**src/rtl/morse_key_timer_if.sv**
```systemverilog
// Symbol handshake between the Morse symbol source and the key timer.
// The source drives the symbol and unit length; the timer returns ready.
interface morse_key_timer_if #(
    parameter int unsigned CNT_W = 16
);
    logic             sym_valid;
    logic [2:0]       sym_code;
    logic             sym_ready;
    logic [CNT_W-1:0] unit_cycles;

    modport master (
        output sym_valid,
        output sym_code,
        output unit_cycles,
        input  sym_ready
    );

    modport slave (
        input  sym_valid,
        input  sym_code,
        input  unit_cycles,
        output sym_ready
    );
endinterface

```
**src/rtl/morse_key_timer.sv**
```systemverilog
// Morse timing back-end: turns accepted dot/dash/space symbols into a keyed output whose
// on/off durations are unit multiples, with the unit length latched at each accept.
module morse_key_timer #(
    parameter int unsigned CNT_W      = 16,
    parameter int unsigned DASH_UNITS = 3,
    parameter int unsigned GAP_UNITS  = 1,
    parameter int unsigned CHAR_UNITS = 3,
    parameter int unsigned WORD_UNITS = 7
) (
    input  logic                    clk,
    input  logic                    rst,
    morse_key_timer_if.slave        sym_if,
    output logic                    key_out,
    output logic                    busy,
    output logic                    sym_done,
    output logic                    sym_err
);
    localparam int unsigned MaxDG    = (DASH_UNITS > GAP_UNITS) ? DASH_UNITS : GAP_UNITS;
    localparam int unsigned MaxCW    = (CHAR_UNITS > WORD_UNITS) ? CHAR_UNITS : WORD_UNITS;
    localparam int unsigned MaxUnits = (MaxDG > MaxCW) ? MaxDG : MaxCW;
    localparam int unsigned UW       = $clog2(MaxUnits + 1);

    localparam logic [UW-1:0] DotLast  = '0;
    localparam logic [UW-1:0] DashLast = UW'(DASH_UNITS - 1);
    localparam logic [UW-1:0] GapLast  = UW'(GAP_UNITS - 1);
    localparam logic [UW-1:0] CharLast = UW'(CHAR_UNITS - 1);
    localparam logic [UW-1:0] WordLast = UW'(WORD_UNITS - 1);

    typedef enum logic [1:0] {StIdle, StMark, StGap, StSpace} state_e;

    state_e           state_q, state_d;
    logic [CNT_W-1:0] presc_q, presc_d;
    logic [CNT_W-1:0] u_last_q, u_last_d;
    logic [UW-1:0]    unit_q, unit_d;
    logic [UW-1:0]    units_last_q, units_last_d;
    logic             key_q, busy_q, done_q, err_q;
    logic             done_d, err_d;
    logic             accept;

    assign sym_if.sym_ready = (state_q == StIdle) && !rst;
    assign accept           = sym_if.sym_valid && sym_if.sym_ready;

    always_comb begin
        state_d      = state_q;
        presc_d      = presc_q;
        u_last_d     = u_last_q;
        unit_d       = unit_q;
        units_last_d = units_last_q;
        done_d       = 1'b0;
        err_d        = 1'b0;
        case (state_q)
            StIdle: begin
                if (accept) begin
                    presc_d  = '0;
                    unit_d   = '0;
                    // A zero unit length behaves as one clock per unit.
                    u_last_d = (sym_if.unit_cycles == '0) ? '0
                                                          : sym_if.unit_cycles - CNT_W'(1);
                    case (sym_if.sym_code)
                        3'b001: begin state_d = StMark;  units_last_d = DotLast;  end
                        3'b010: begin state_d = StMark;  units_last_d = DashLast; end
                        3'b011: begin state_d = StSpace; units_last_d = CharLast; end
                        3'b100: begin state_d = StSpace; units_last_d = WordLast; end
                        default: err_d = 1'b1;
                    endcase
                end
            end
            StMark, StGap, StSpace: begin
                if (presc_q == u_last_q) begin
                    presc_d = '0;
                    if (unit_q == units_last_q) begin
                        unit_d = '0;
                        if (state_q == StMark) begin
                            state_d      = StGap;
                            units_last_d = GapLast;
                        end else begin
                            state_d = StIdle;
                            done_d  = 1'b1;
                        end
                    end else begin
                        unit_d = unit_q + UW'(1);
                    end
                end else begin
                    presc_d = presc_q + CNT_W'(1);
                end
            end
            default: state_d = StIdle;
        endcase
    end

    always_ff @(posedge clk or posedge rst) begin
        if (rst) begin
            state_q      <= StIdle;
            presc_q      <= '0;
            u_last_q     <= '0;
            unit_q       <= '0;
            units_last_q <= '0;
            key_q        <= 1'b0;
            busy_q       <= 1'b0;
            done_q       <= 1'b0;
            err_q        <= 1'b0;
        end else begin
            state_q      <= state_d;
            presc_q      <= presc_d;
            u_last_q     <= u_last_d;
            unit_q       <= unit_d;
            units_last_q <= units_last_d;
            key_q        <= (state_d == StMark);
            busy_q       <= (state_d != StIdle);
            done_q       <= done_d;
            err_q        <= err_d;
        end
    end

    assign key_out  = key_q;
    assign busy     = busy_q;
    assign sym_done = done_q;
    assign sym_err  = err_q;
endmodule

```
**src/flat_wrapper.sv**
```systemverilog
// flat-port wrapper written by rule: the top's interface ports become plain ports
module morse_key_timer_flat 
#(
    parameter int unsigned CNT_W      = 16,
    parameter int unsigned DASH_UNITS = 3,
    parameter int unsigned GAP_UNITS  = 1,
    parameter int unsigned CHAR_UNITS = 3,
    parameter int unsigned WORD_UNITS = 7
)
  (clk, rst, key_out, busy, sym_done, sym_err, sym_if_sym_valid, sym_if_sym_code, sym_if_unit_cycles, sym_if_sym_ready);
  morse_key_timer_if #(.CNT_W(CNT_W)) sym_if_i ();
  input  logic clk;
  input  logic rst;
  output logic key_out;
  output logic busy;
  output logic sym_done;
  output logic sym_err;
  input wire logic [$bits(sym_if_i.sym_valid)-1:0] sym_if_sym_valid;
  input wire logic [$bits(sym_if_i.sym_code)-1:0] sym_if_sym_code;
  input wire logic [$bits(sym_if_i.unit_cycles)-1:0] sym_if_unit_cycles;
  output wire logic [$bits(sym_if_i.sym_ready)-1:0] sym_if_sym_ready;
  assign sym_if_i.sym_valid = sym_if_sym_valid;
  assign sym_if_i.sym_code = sym_if_sym_code;
  assign sym_if_i.unit_cycles = sym_if_unit_cycles;
  assign sym_if_sym_ready = sym_if_i.sym_ready;
  morse_key_timer #(.CNT_W(CNT_W), .DASH_UNITS(DASH_UNITS), .GAP_UNITS(GAP_UNITS), .CHAR_UNITS(CHAR_UNITS), .WORD_UNITS(WORD_UNITS)) u_core (.clk(clk), .rst(rst), .sym_if(sym_if_i), .key_out(key_out), .busy(busy), .sym_done(sym_done), .sym_err(sym_err));
endmodule
```
**config.mk**
```make
export PLATFORM = asap7
export DESIGN_NAME = morse_key_timer_flat
export DESIGN_NICKNAME = d
export VERILOG_FILES = /design/src/rtl/morse_key_timer_if.sv /design/src/rtl/morse_key_timer.sv /design/src/flat_wrapper.sv
export SDC_FILE = /design/constraint.sdc
export NUM_CORES = 1
export LEC_CHECK = 0
export BUFFER_PORTS_ARGS = -buffer_cell BUFx2_ASAP7_75t_R
export CAP_MARGIN = 5
export CORE_AREA = 1 1 10.9 11.1
export CORNER = WC
export DETAILED_ROUTE_END_ITERATION = 6
export DIE_AREA = 0 0 11.9 12.1
export HOLD_SLACK_MARGIN = 5.0
export PLACE_DENSITY = 0.62
export SETUP_SLACK_MARGIN = 5.0
export SLEW_MARGIN = 20
export SYNTH_ARGS = -nofsm -noshare
export SYNTH_HDL_FRONTEND = slang
export SYNTH_SLANG_ARGS = --single-unit
```
**constraint.sdc**
```tcl
# times in ps, capacitances in fF
create_clock -name clk -period 540 [get_ports clk]
set_input_delay 54 -clock clk [delete_from_list [all_inputs] [get_ports clk]]
set_output_delay 54 -clock clk [all_outputs]
set_load 0.5 [all_outputs]
```
==> flow_metrics.py, run 1 <==
metrics = {
    "status": {
        "outcome": "finished clean",
    },
    "route": {
        "drc_violations_left": 0,
        "via_count": 2490,
        "dr.pass1.iters": 4,
        "detail_route.wl_per_cell_um": 1.54,
        "routedLengthm2_um": 259,
        "route.antenna.remaining_nets": 0,
        "drt-total-wl_um": 638,
        "routed-wl-m4_um": 40,
        "first_iter_violations": 72,
        "routed-wl-m3_um": 314,
        "vias_per_cell": 6.01,
    },
    "placed_design": {
        "placed_inst_area_um2": 43.4,
        "numPortBuffers": 26,
        "gp_congestion": 0.541,
        "placedCellCount": 397,
        "hpwlAfterDp_um": 480,
    },
    "finish": {
        "finish.instance_area_um2": 44.8,
        "layout-drive-gt1-share": 0.353,
        "multi_input_comb_area_um2": 19.2,
        "final_cells": 414,
        "layout.core_utilization": 0.456,
        "final-seq-area_um2": 16.3,
        "nNetsFinal": 361,
        "layout-area-overhead-vs-synth_pct": 18.5,
        "n_fill_cell": 504,
        "diodes": 0,
    },
    "floorplanning": {
        "core_um2": 98.2,
        "initial_cell_density_of_the_core": 0.385,
        "core.rowCount": 37,
        "die_y_um": 12.1,
        "width_of_the_die_um": 11.9,
        "pin_count": 27,
        "die_area_um2": 144,
    },
    "clock_tree": {
        "clk_root_buffer_cell": "BUFx2",
        "sink_count_of_the_clock_tree": 43,
        "clk_latency_ps": 83,
        "cts.clk_slew.worst_paths_ps": 58,
        "tritoncts": "built",
        "cts_buffer_depth": 2,
        "buffer_count_from_post_cts_setup_fixing": 0,
        "cts_max_level": 2,
        "cts_buffers": 5,
        "postCtsResizedCells": 0,
    },
    "global_routing": {
        "grt_use_total": 0.0587,
        "globalRouteOverflowTotal": 0,
        "grt_use_m2": 0.137,
        "grt_pass1_vias": 2355,
        "grt_max_degree": 45,
        "m4_usage": 0.0196,
        "globalRoute.busiestLayer": "M2",
        "grt_use_m3": 0.112,
        "grt_pass1_wl_um": 1090,
    },
    "setup_path": {
        "timing.reg2reg.setup_slack_ps": 30,
        "critical_path_fanouts_max": 5,
        "r2r_end": "u_core.presc_q[15]",
        "ff2ff_path_depth": 6,
        "critPathSlowestCell": "DFFASRHQNx1",
        "timing.critical_path.required_ps": 598,
        "cp_class": "flop to flop",
        "cp_data_arrival_time_ps": 568,
        "reg2reg_from": "u_core.presc_q[4]",
        "timing.critical_path.slowest_cell_delay_ps": 119,
        "crit_path_start_kind": "flop",
        "crit_top_cell": "OR4x1",
        "worstPathCellList": "OR5x1, OR4x1, OR4x1, OR3x1, XOR2x2, AND2x2",
        "worst_setup_path_end_kind": "flop",
    },
    "logic_synthesis": {
        "number_of_cells_produced_by_synthesis": 258,
        "synth_top_cells_by_area": "DFFASRHQNx1, XOR2x2, OR3x1",
        "ys_warn_count": 1,
        "post-synth-top-area-cell": "DFFASRHQNx1",
        "yosysTopAreaCellShare": 0.431,
        "synth_sequential_area_ratio": 0.431,
        "syn_area_per_cell_um2": 0.147,
        "ys_types": 26,
        "synth.cell_area_um2": 37.8,
        "synth-seq-cells": 43,
    },
    "sta": {
        "period_needed_ps": 510,
        "finalCritPeriodShare": 0.944,
        "upper_clock_frequency_limit_mhz": 1960,
        "whs_ps": 15.4,
        "report.final.setup_viol": 0,
        "relSlewSlack": 0.377,
        "maxSlewViolCount": 0,
        "worst_pin_slew_ps": 199,
        "tns_ps": 0,
        "report.final.hold_viol_count": 0,
        "clock-skew-final_ps": 9.63,
        "rsz0062_at_grt": "false",
    },
    "min_path": {
        "endpoint_of_the_worst_hold_timing_path": "u_core.u_last_q[15]",
        "tightest_hold_check_type": "input pin to flop",
        "hp-start": "sym_if_unit_cycles[15]",
        "worst_hold_path.num_cells": 3,
    },
    "power_and_ir_drop": {
        "internal_power_uw": 178,
        "switchingPower_uw": 88.8,
        "cellPowerDensity_mw_per_mm2": 5970,
        "static-leakage-power_nw": 419,
        "maximum_vdd_drop_v": 0.00163,
        "clockPowerShare": 0.147,
        "power.switching_fraction": 0.332,
        "p_seq_frac": 0.426,
        "share_comb_of_total_power": 0.427,
    },
    "job": {
        "drv_cap": 0,
    },
}
-- sequential cells by signal (all words and copies together), names as in the netlist --
register / flops
u_core.units_last_q: 2
u_core.sym_done: 1
u_core.busy: 1
u_core.key_out: 1
u_core.unit_q: 3
u_core.state_q: 2
u_core.u_last_q: 16
u_core.presc_q: 16
u_core.sym_err: 1
-- critical path: cells and delay by family, from the launching register on --
kind | cells | cell delay (ps)
AND/OR/NAND/NOR | 5 | 315
flip-flops | 1 | 119
XOR/XNOR | 1 | 51
-- cell usage after synthesis --
cell and count:
DFFASRHQNx1 43, INVx1 26, XOR2x2 25, OR3x1 18, AND3x1 16, AO21x1 14, NAND2x1 14, AND2x2 12
OAI21x1 10, OR4x1 10, BUFx2 8, NOR2x1 8, OA211x2 8, OAI22x1 8, OA21x2 7, BUFx3 6
OR2x2 6, XNOR2x2 6, OR5x1 3, AND4x1 2, AO221x1 2, AOI21x1 2, AO22x1 1, AO32x1 1
OA31x2 1, TIEHIx1 1
-- routing by layer --
layer / part of all wire / vias to the layer above
M7: 0 / -
M6: 0 / 0
M5: 0.036 / 0
M4: 0.063 / 18
M3: 0.49 / 97
M2: 0.41 / 1379
M1: - / 996
-- layout make-up --
type                       instances  share of cell area
multi-input combinational        174               0.429
sequential                        43               0.364
timing repair buffer              46              0.0752
tap                               74              0.0482
tie                               43              0.0420
inverter                          26              0.0257
clock buffer                       8              0.0160
-- placed cells by master, fill, tap and decap left out, drive strengths merged, types with 2 or more instances in the layout --
master	count
OR3	18
OR4	10
INV	26
DFFASRHQN	43
AND2	12
AO21	14
OAI21	10
TIEHI	43
NAND2	14
OR2	6
OA211	8
OR5	3
OAI22	8
AO221	2
AND3	16
XOR2	25
XNOR2	6
AND4	2
BUF	54
OA21	7
NOR2	8
AOI21	2
-- power groups by stage --
| stage | clock network, mW | logic, mW | registers (mW) |
|---|---|---|---|
| finish | 0.0392 | 0.114 | 0.114 |
| floorplan | 0 | 0.0993 | 0.116 |
| global placement | 0 | 0.113 | 0.116 |
| detailed placement | 0 | 0.113 | 0.116 |
| CTS | 0.0402 | 0.114 | 0.114 |
| global route | 0.0425 | 0.121 | 0.116 |
-- through the flow --
stage	setup slack, ps	power [mW]
after global placement	42.9	0.228
after floorplan	24.9	0.216
final	30.1	0.267
after global routing	16.1	0.279
after detailed placement	34.5	0.230
after CTS	26.9	0.269
-- logic make-up (layout without fill, tap and decap cells) --
group           after synthesis  after routing  synth area share
compound gates               54             54             0.164
simple gates                 89             89             0.213
other cells                   1             43           0.00116
xor+xnor                     31             31             0.132
buf+inv                      40             80            0.0594
flops                        43             43             0.431
-- what timing repair did --
item | in CTS | in global routing
hold endpoints to repair | 4 | 4
hold buffers | 5 | 4
endpoints found under the setup margin | 0 | 0
-- how the worst max path moves through the flow --
stage                     cells after the start  slack (ps)            endpoint         startpoint
after CTS                                     6          27  u_core.presc_q[15]  u_core.presc_q[4]
after global routing                          6          16  u_core.presc_q[15]  u_core.presc_q[4]
after detailed placement                      6          34  u_core.presc_q[11]  u_core.presc_q[4]
after floorplan                               7          25  u_core.presc_q[11]  u_core.presc_q[0]
final                                         6          30  u_core.presc_q[15]  u_core.presc_q[4]
after global placement                        6          43  u_core.presc_q[11]  u_core.presc_q[4]
(Power assumes the default switching activity.)
==> run 2, diff against run 1 <==
--- a/config.mk
+++ b/config.mk
@@ -12,7 +12,7 @@
 export DETAILED_ROUTE_END_ITERATION = 6
 export DIE_AREA = 0 0 11.9 12.1
 export HOLD_SLACK_MARGIN = 5.0
-export PLACE_DENSITY = 0.62
+export PLACE_DENSITY = 0.6
 export SETUP_SLACK_MARGIN = 5.0
 export SLEW_MARGIN = 20
 export SYNTH_ARGS = -nofsm -noshare
==> constraint.sdc (replaced) <==
# times in ps, capacitances in fF
create_clock -name clk -period 525 [get_ports clk]
set_input_delay 52.5 -clock clk [delete_from_list [all_inputs] [get_ports clk]]
set_output_delay 52.5 -clock clk [all_outputs]
set_load 0.5 [all_outputs]
==> run 2 against run 1 <==
Highest routed layer unchanged. Largest cell class unchanged. Final cell count is 1.2% higher. Via count is 2.1% higher. Worst setup slack worse by 5.1 ps.
==> flow_metrics.py, run 2 (same netlist as run 1, synthesis figures left out) <==
metrics = {
    "status": {
        "outcome": "finished clean",
    },
    "sta": {
        "tns_ps": 0,
        "report.final.hold_viol_count": 0,
        "rsz0062_at_grt": "false",
        "maxSlewViolCount": 0,
        "clock-skew-final_ps": 8.39,
        "relSlewSlack": 0.397,
        "worst_pin_slew_ps": 193,
        "upper_clock_frequency_limit_mhz": 2000,
        "report.final.setup_viol": 0,
        "finalCritPeriodShare": 0.953,
        "period_needed_ps": 500,
    },
    "route": {
        "routed-wl-m3_um": 294,
        "route.antenna.remaining_nets": 0,
        "vias_per_cell": 6.07,
        "routed-wl-m4_um": 41,
        "detail_route.wl_per_cell_um": 1.49,
        "via_count": 2542,
        "first_iter_violations": 32,
        "drc_violations_left": 0,
        "dr.pass1.iters": 4,
        "routedLengthm2_um": 265,
        "drt-total-wl_um": 624,
    },
    "placed_design": {
        "gp_congestion": 0.562,
        "hpwlAfterDp_um": 474,
        "numPortBuffers": 26,
        "placed_inst_area_um2": 43.7,
    },
    "power_and_ir_drop": {
        "static-leakage-power_nw": 428,
        "cellPowerDensity_mw_per_mm2": 6170,
        "maximum_vdd_drop_v": 0.00195,
    },
    "setup_path": {
        "cp_class": "flop to flop",
        "timing.critical_path.required_ps": 580,
        "reg2reg_from": "u_core.presc_q[0]",
        "worst_setup_path_end_kind": "flop",
        "cp_data_arrival_time_ps": 555,
        "critical_path_fanouts_max": 7,
        "crit_path_start_kind": "flop",
        "cp-startpoint": "u_core.presc_q[0]",
    },
    "clock_tree": {
        "cts_buffers": 5,
        "cts_max_level": 2,
        "clk_latency_ps": 82,
        "sink_count_of_the_clock_tree": 43,
        "cts.clk_slew.worst_paths_ps": 58,
        "cts_buffer_depth": 2,
        "tritoncts": "built",
        "clk_root_buffer_cell": "BUFx2",
    },
    "floorplanning": {
        "pin_count": 27,
        "die_y_um": 12.1,
        "die_area_um2": 144,
        "core.rowCount": 37,
        "width_of_the_die_um": 11.9,
        "initial_cell_density_of_the_core": 0.385,
        "core_um2": 98.2,
    },
    "finish": {
        "nNetsFinal": 366,
        "commonest_non_fill_non_tap_cell_in_the_layout": "BUFx2",
        "highest_count_cells_in_the_layout_ignoring_fill_and_taps": "BUFx2, DFFASRHQNx1, TIEHIx1",
        "layout-drive-gt1-share": 0.362,
        "n_fill_cell": 534,
        "finish.instance_area_um2": 45.2,
        "largest_registers": "u_core.presc_q: 16 flops, u_core.u_last_q: 16 flops, u_core.unit_q: 3 flops",
        "diodes": 0,
        "layout-area-overhead-vs-synth_pct": 19.7,
    },
    "global_routing": {
        "grt_pass1_vias": 2340,
        "grt_max_degree": 45,
        "grt_use_total": 0.0565,
        "grt_pass1_wl_um": 1050,
        "globalRouteOverflowTotal": 0,
    },
    "job": {
        "drv_cap": 0,
    },
    "min_path": {
        "hp-start": "sym_if_sym_code[1]",
        "tightest_hold_check_type": "input pin to flop",
    },
}
run 2: changes by cell type in the layout (fill, tap and decap cells not counted), sizes merged:
cell and delta:
BUF +5
run 2: per-layer routing:
| layer | GRT usage | share of wire | up-vias |
|---|---|---|---|
| M7 | 0 | 0 | - |
| M6 | 0 | 0 | 0 |
| M5 | 0.0199 | 0.035 | 0 |
| M3 | 0.107 | 0.47 | 105 |
| M2 | 0.132 | 0.42 | 1407 |
| M1 | - | - | 1006 |
| M4 | 0.0188 | 0.066 | 24 |
run 2: worst paths after layout:
path	endpoint	slack (ps)	cells past startpoint
worst max-delay path	u_core.unit_q[1]	25	7
worst min-delay path	u_core.units_last_q[2]	11	3
worst max register to register	u_core.unit_q[1]	25	7
worst min register to register	u_core.u_last_q[3]	85	1
max in group asynchronous	u_core.presc_q[3]	433	3
min in group asynchronous	u_core.sym_err	38	3
run 2: stage by stage:
| stage | std cells | total power [mW] | hold WS (ps) | utilization | setup slack (ps) |
|---|---|---|---|---|---|
| after floorplan | 300 | 0.222 | 43.5 | - | 9.86 |
| after CTS | 414 | 0.278 | 5.15 | 0.457 | 12.6 |
| after detailed placement | 401 | 0.236 | 83.7 | 0.445 | 19.5 |
| after global routing | 419 | 0.291 | 6.88 | 0.461 | 11.3 |
| final | 419 | 0.279 | 10.8 | 0.461 | 24.9 |
| after global placement | 401 | 0.236 | 83.0 | 0.445 | 29.8 |
run 2: worst max-delay path: stages (launching register included):
cell and delay [ps]:
DFFASRHQNx1 111, BUFx3 41, XOR2x2 40, OR4x1 57, OR5x1 80, NOR2x1 57
AND4x1 55, AO221x1 31
run 2: what timing repair did:
action | in CTS | in global routing
endpoints found under the hold margin | 4 | 3
setup buffers | 0 | 2
gates resized for setup | 0 | 0
hold buffers | 5 | 3
setup endpoints to repair | 0 | 1
run 2: layout make-up:
cell class	count	area, um2	share of cell area
tie	43	1.88	0.0416
multi-input combinational	174	19.2	0.425
sequential	43	16.3	0.360
clock buffer	8	0.787	0.0174
tap	74	2.16	0.0477
timing repair buffer	51	3.75	0.0828
inverter	26	1.15	0.0255
run 2: power breakdown:
group	total [mW]	internal, mW	switching [mW]
Clock	0.0423	0.0191	0.0232
Sequential	0.116	0.0985	0.0179
Combinational	0.121	0.0703	0.0499
Total	0.279	0.188	0.0911
==> run 3, diff against run 2 <==
--- a/config.mk
+++ b/config.mk
@@ -7,12 +7,12 @@
 export LEC_CHECK = 0
 export BUFFER_PORTS_ARGS = -buffer_cell BUFx2_ASAP7_75t_R
 export CAP_MARGIN = 5
-export CORE_AREA = 1 1 10.9 11.1
+export CORE_AREA = 1 1 10.1 10.3
 export CORNER = WC
 export DETAILED_ROUTE_END_ITERATION = 6
-export DIE_AREA = 0 0 11.9 12.1
+export DIE_AREA = 0 0 11.1 11.3
 export HOLD_SLACK_MARGIN = 5.0
-export PLACE_DENSITY = 0.6
+export PLACE_DENSITY = 0.68
 export SETUP_SLACK_MARGIN = 5.0
 export SLEW_MARGIN = 20
 export SYNTH_ARGS = -nofsm -noshare
==> run 3 against run 2 <==
Clock skew increased by 1.2 ps. Power decreased by 0.26%. Hold slack got worse by 1.2 ps. Register-to-register slack got worse by 2 ps. Highest routed layer unchanged.
==> flow_metrics.py, run 3 (same netlist as run 1, synthesis figures left out) <==
metrics = {
    "placed_design": {
        "hpwlAfterDp_um": 489,
        "gp_congestion": 0.548,
        "numPortBuffers": 26,
        "detailedPlace.worstSlack_ps": 33.0,
    },
    "floorplanning": {
        "die_y_um": 11.3,
        "pin_count": 27,
        "width_of_the_die_um": 11.1,
        "core.rowCount": 34,
        "initial_cell_density_of_the_core": 0.454,
        "core_um2": 83.3,
        "die_area_um2": 125,
    },
    "setup_path": {
        "timing.reg2reg.setup_slack_ps": 23,
        "critical_path_fanouts_max": 5,
        "worst_setup_path_end_kind": "flop",
        "cp_class": "flop to flop",
        "cp-startpoint": "u_core.presc_q[3]",
        "cp_data_arrival_time_ps": 558,
        "timing.critical_path.required_ps": 581,
        "ff2ff_path_depth": 6,
        "reg2reg_from": "u_core.presc_q[3]",
        "crit_path_start_kind": "flop",
        "r2r_end": "u_core.presc_q[11]",
    },
    "route": {
        "first_iter_violations": 62,
        "drc_violations_left": 0,
        "drt-total-wl_um": 639,
        "detail_route.wl_per_cell_um": 1.54,
        "vias_per_cell": 6.10,
        "route.antenna.remaining_nets": 0,
        "routedLengthm2_um": 264,
        "via_count": 2532,
        "routed-wl-m4_um": 38,
        "routed-wl-m3_um": 320,
        "dr.pass1.iters": 3,
    },
    "finish": {
        "multi_input_comb_area_um2": 19.2,
        "largest_registers": "u_core.presc_q: 16 flops, u_core.u_last_q: 16 flops, u_core.unit_q: 3 flops",
        "layout-drive-gt1-share": 0.366,
        "commonest_non_fill_non_tap_cell_in_the_layout": "BUFx2",
        "highest_count_cells_in_the_layout_ignoring_fill_and_taps": "BUFx2, DFFASRHQNx1, TIEHIx1",
        "n_fill_cell": 454,
        "diodes": 0,
        "nNetsFinal": 368,
        "final-seq-area_um2": 16.3,
        "layout-area-overhead-vs-synth_pct": 19.4,
    },
    "sta": {
        "tns_ps": 0,
        "clock-skew-final_ps": 9.60,
        "worst_pin_slew_ps": 237,
        "report.final.hold_viol_count": 0,
        "final_critical_path_setup_slack_ps": 22.8,
        "report.final.setup_viol": 0,
        "rsz0062_at_grt": "false",
        "upper_clock_frequency_limit_mhz": 1990,
        "finalCritPeriodShare": 0.957,
        "relSlewSlack": 0.260,
        "maxSlewViolCount": 0,
        "period_needed_ps": 502,
    },
    "min_path": {
        "worst_hold_path.num_cells": 3,
        "tightest_hold_check_type": "input pin to flop",
        "endpoint_of_the_worst_hold_timing_path": "u_core.units_last_q[2]",
        "hp-start": "sym_if_sym_code[1]",
    },
    "global_routing": {
        "grt_use_total": 0.0653,
        "grt_pass1_wl_um": 1050,
        "grt_max_degree": 35,
        "grt_pass1_vias": 2326,
        "globalRouteOverflowTotal": 0,
    },
    "status": {
        "outcome": "finished clean",
    },
    "clock_tree": {
        "cts.clk_slew.worst_paths_ps": 66,
        "cts_max_level": 2,
        "sink_count_of_the_clock_tree": 43,
        "cts_buffer_depth": 2,
        "cts_buffers": 5,
        "clk_latency_ps": 84,
        "tritoncts": "built",
        "clk_root_buffer_cell": "BUFx2",
        "postCtsResizedCells": 0,
    },
    "power_and_ir_drop": {
        "maximum_vdd_drop_v": 0.00168,
        "internal_power_uw": 184,
        "share_comb_of_total_power": 0.435,
        "switchingPower_uw": 94.6,
        "power.switching_fraction": 0.340,
        "p_seq_frac": 0.420,
        "clockPowerShare": 0.145,
        "cellPowerDensity_mw_per_mm2": 6170,
        "static-leakage-power_nw": 428,
    },
    "job": {
        "drv_cap": 0,
    },
}
## run 3: cell types whose count changed in the layout (fill, tap and decap cells not counted), sizes merged
cell,previous run,this run
INV,26,28
## run 3: final cells by class
type / instances / area share
repair buffers: 53 / 0.0859
multi-input cells: 174 / 0.426
flip-flops and latches: 43 / 0.361
tie cells: 43 / 0.0417
well taps: 68 / 0.0439
clock buffers: 6 / 0.0120
clock inverters: 2 / 0.00420
inverters: 26 / 0.0255
## run 3: routing by layer
layer,GRT usage,vias to the layer above,share of wire
M7,0,-,0
M6,0,0,0
M5,0.0160,0,0.027
M4,0.0178,17,0.059
M3,0.134,95,0.50
M2,0.150,1410,0.41
M1,-,1010,-
## run 3: what timing repair did
action / CTS / global route
endpoints found under the hold margin: 14 / 2
hold buffers: 8 / 2
setup buffers: 0 / 1
endpoints found under the setup margin: 0 / 1
## run 3: critical path: stages (launching register included)
cell	delay (ps)
DFFASRHQNx1	109
OR5x1	80
OR4x1	79
OR3x1	61
OR3x1	61
XOR2x2	56
AND2x2	27
## run 3: metrics by stage
step	instances	power [mW]	hold slack, ps	cell area, um2	utilization
floorplan	300	0.222	43.5	39.7	-
global placement	396	0.236	78.6	43.6	0.523
detailed placement	396	0.238	79.6	43.6	0.523
CTS	412	0.278	6.02	44.9	0.539
global route	415	0.289	5.27	45.1	0.542
finish	415	0.279	9.68	45.1	0.542
## run 3: power by group through the flow
stage / Clock, mW / Sequential, mW / Combinational [mW]
CTS: 0.0412 / 0.117 / 0.120
detailed placement: 0 / 0.119 / 0.119
global route: 0.0428 / 0.118 / 0.127
finish: 0.0405 / 0.117 / 0.121
global placement: 0 / 0.119 / 0.117
floorplan: 0 / 0.120 / 0.102
## run 3: worst max path at each step
stage                                    end  depth (start not counted)
after floorplan           u_core.presc_q[11]                          7
after global placement    u_core.presc_q[11]                          6
after detailed placement  u_core.presc_q[11]                          6
after CTS                 u_core.presc_q[11]                          6
after global routing        u_core.unit_q[1]                          7
final                     u_core.presc_q[11]                          6
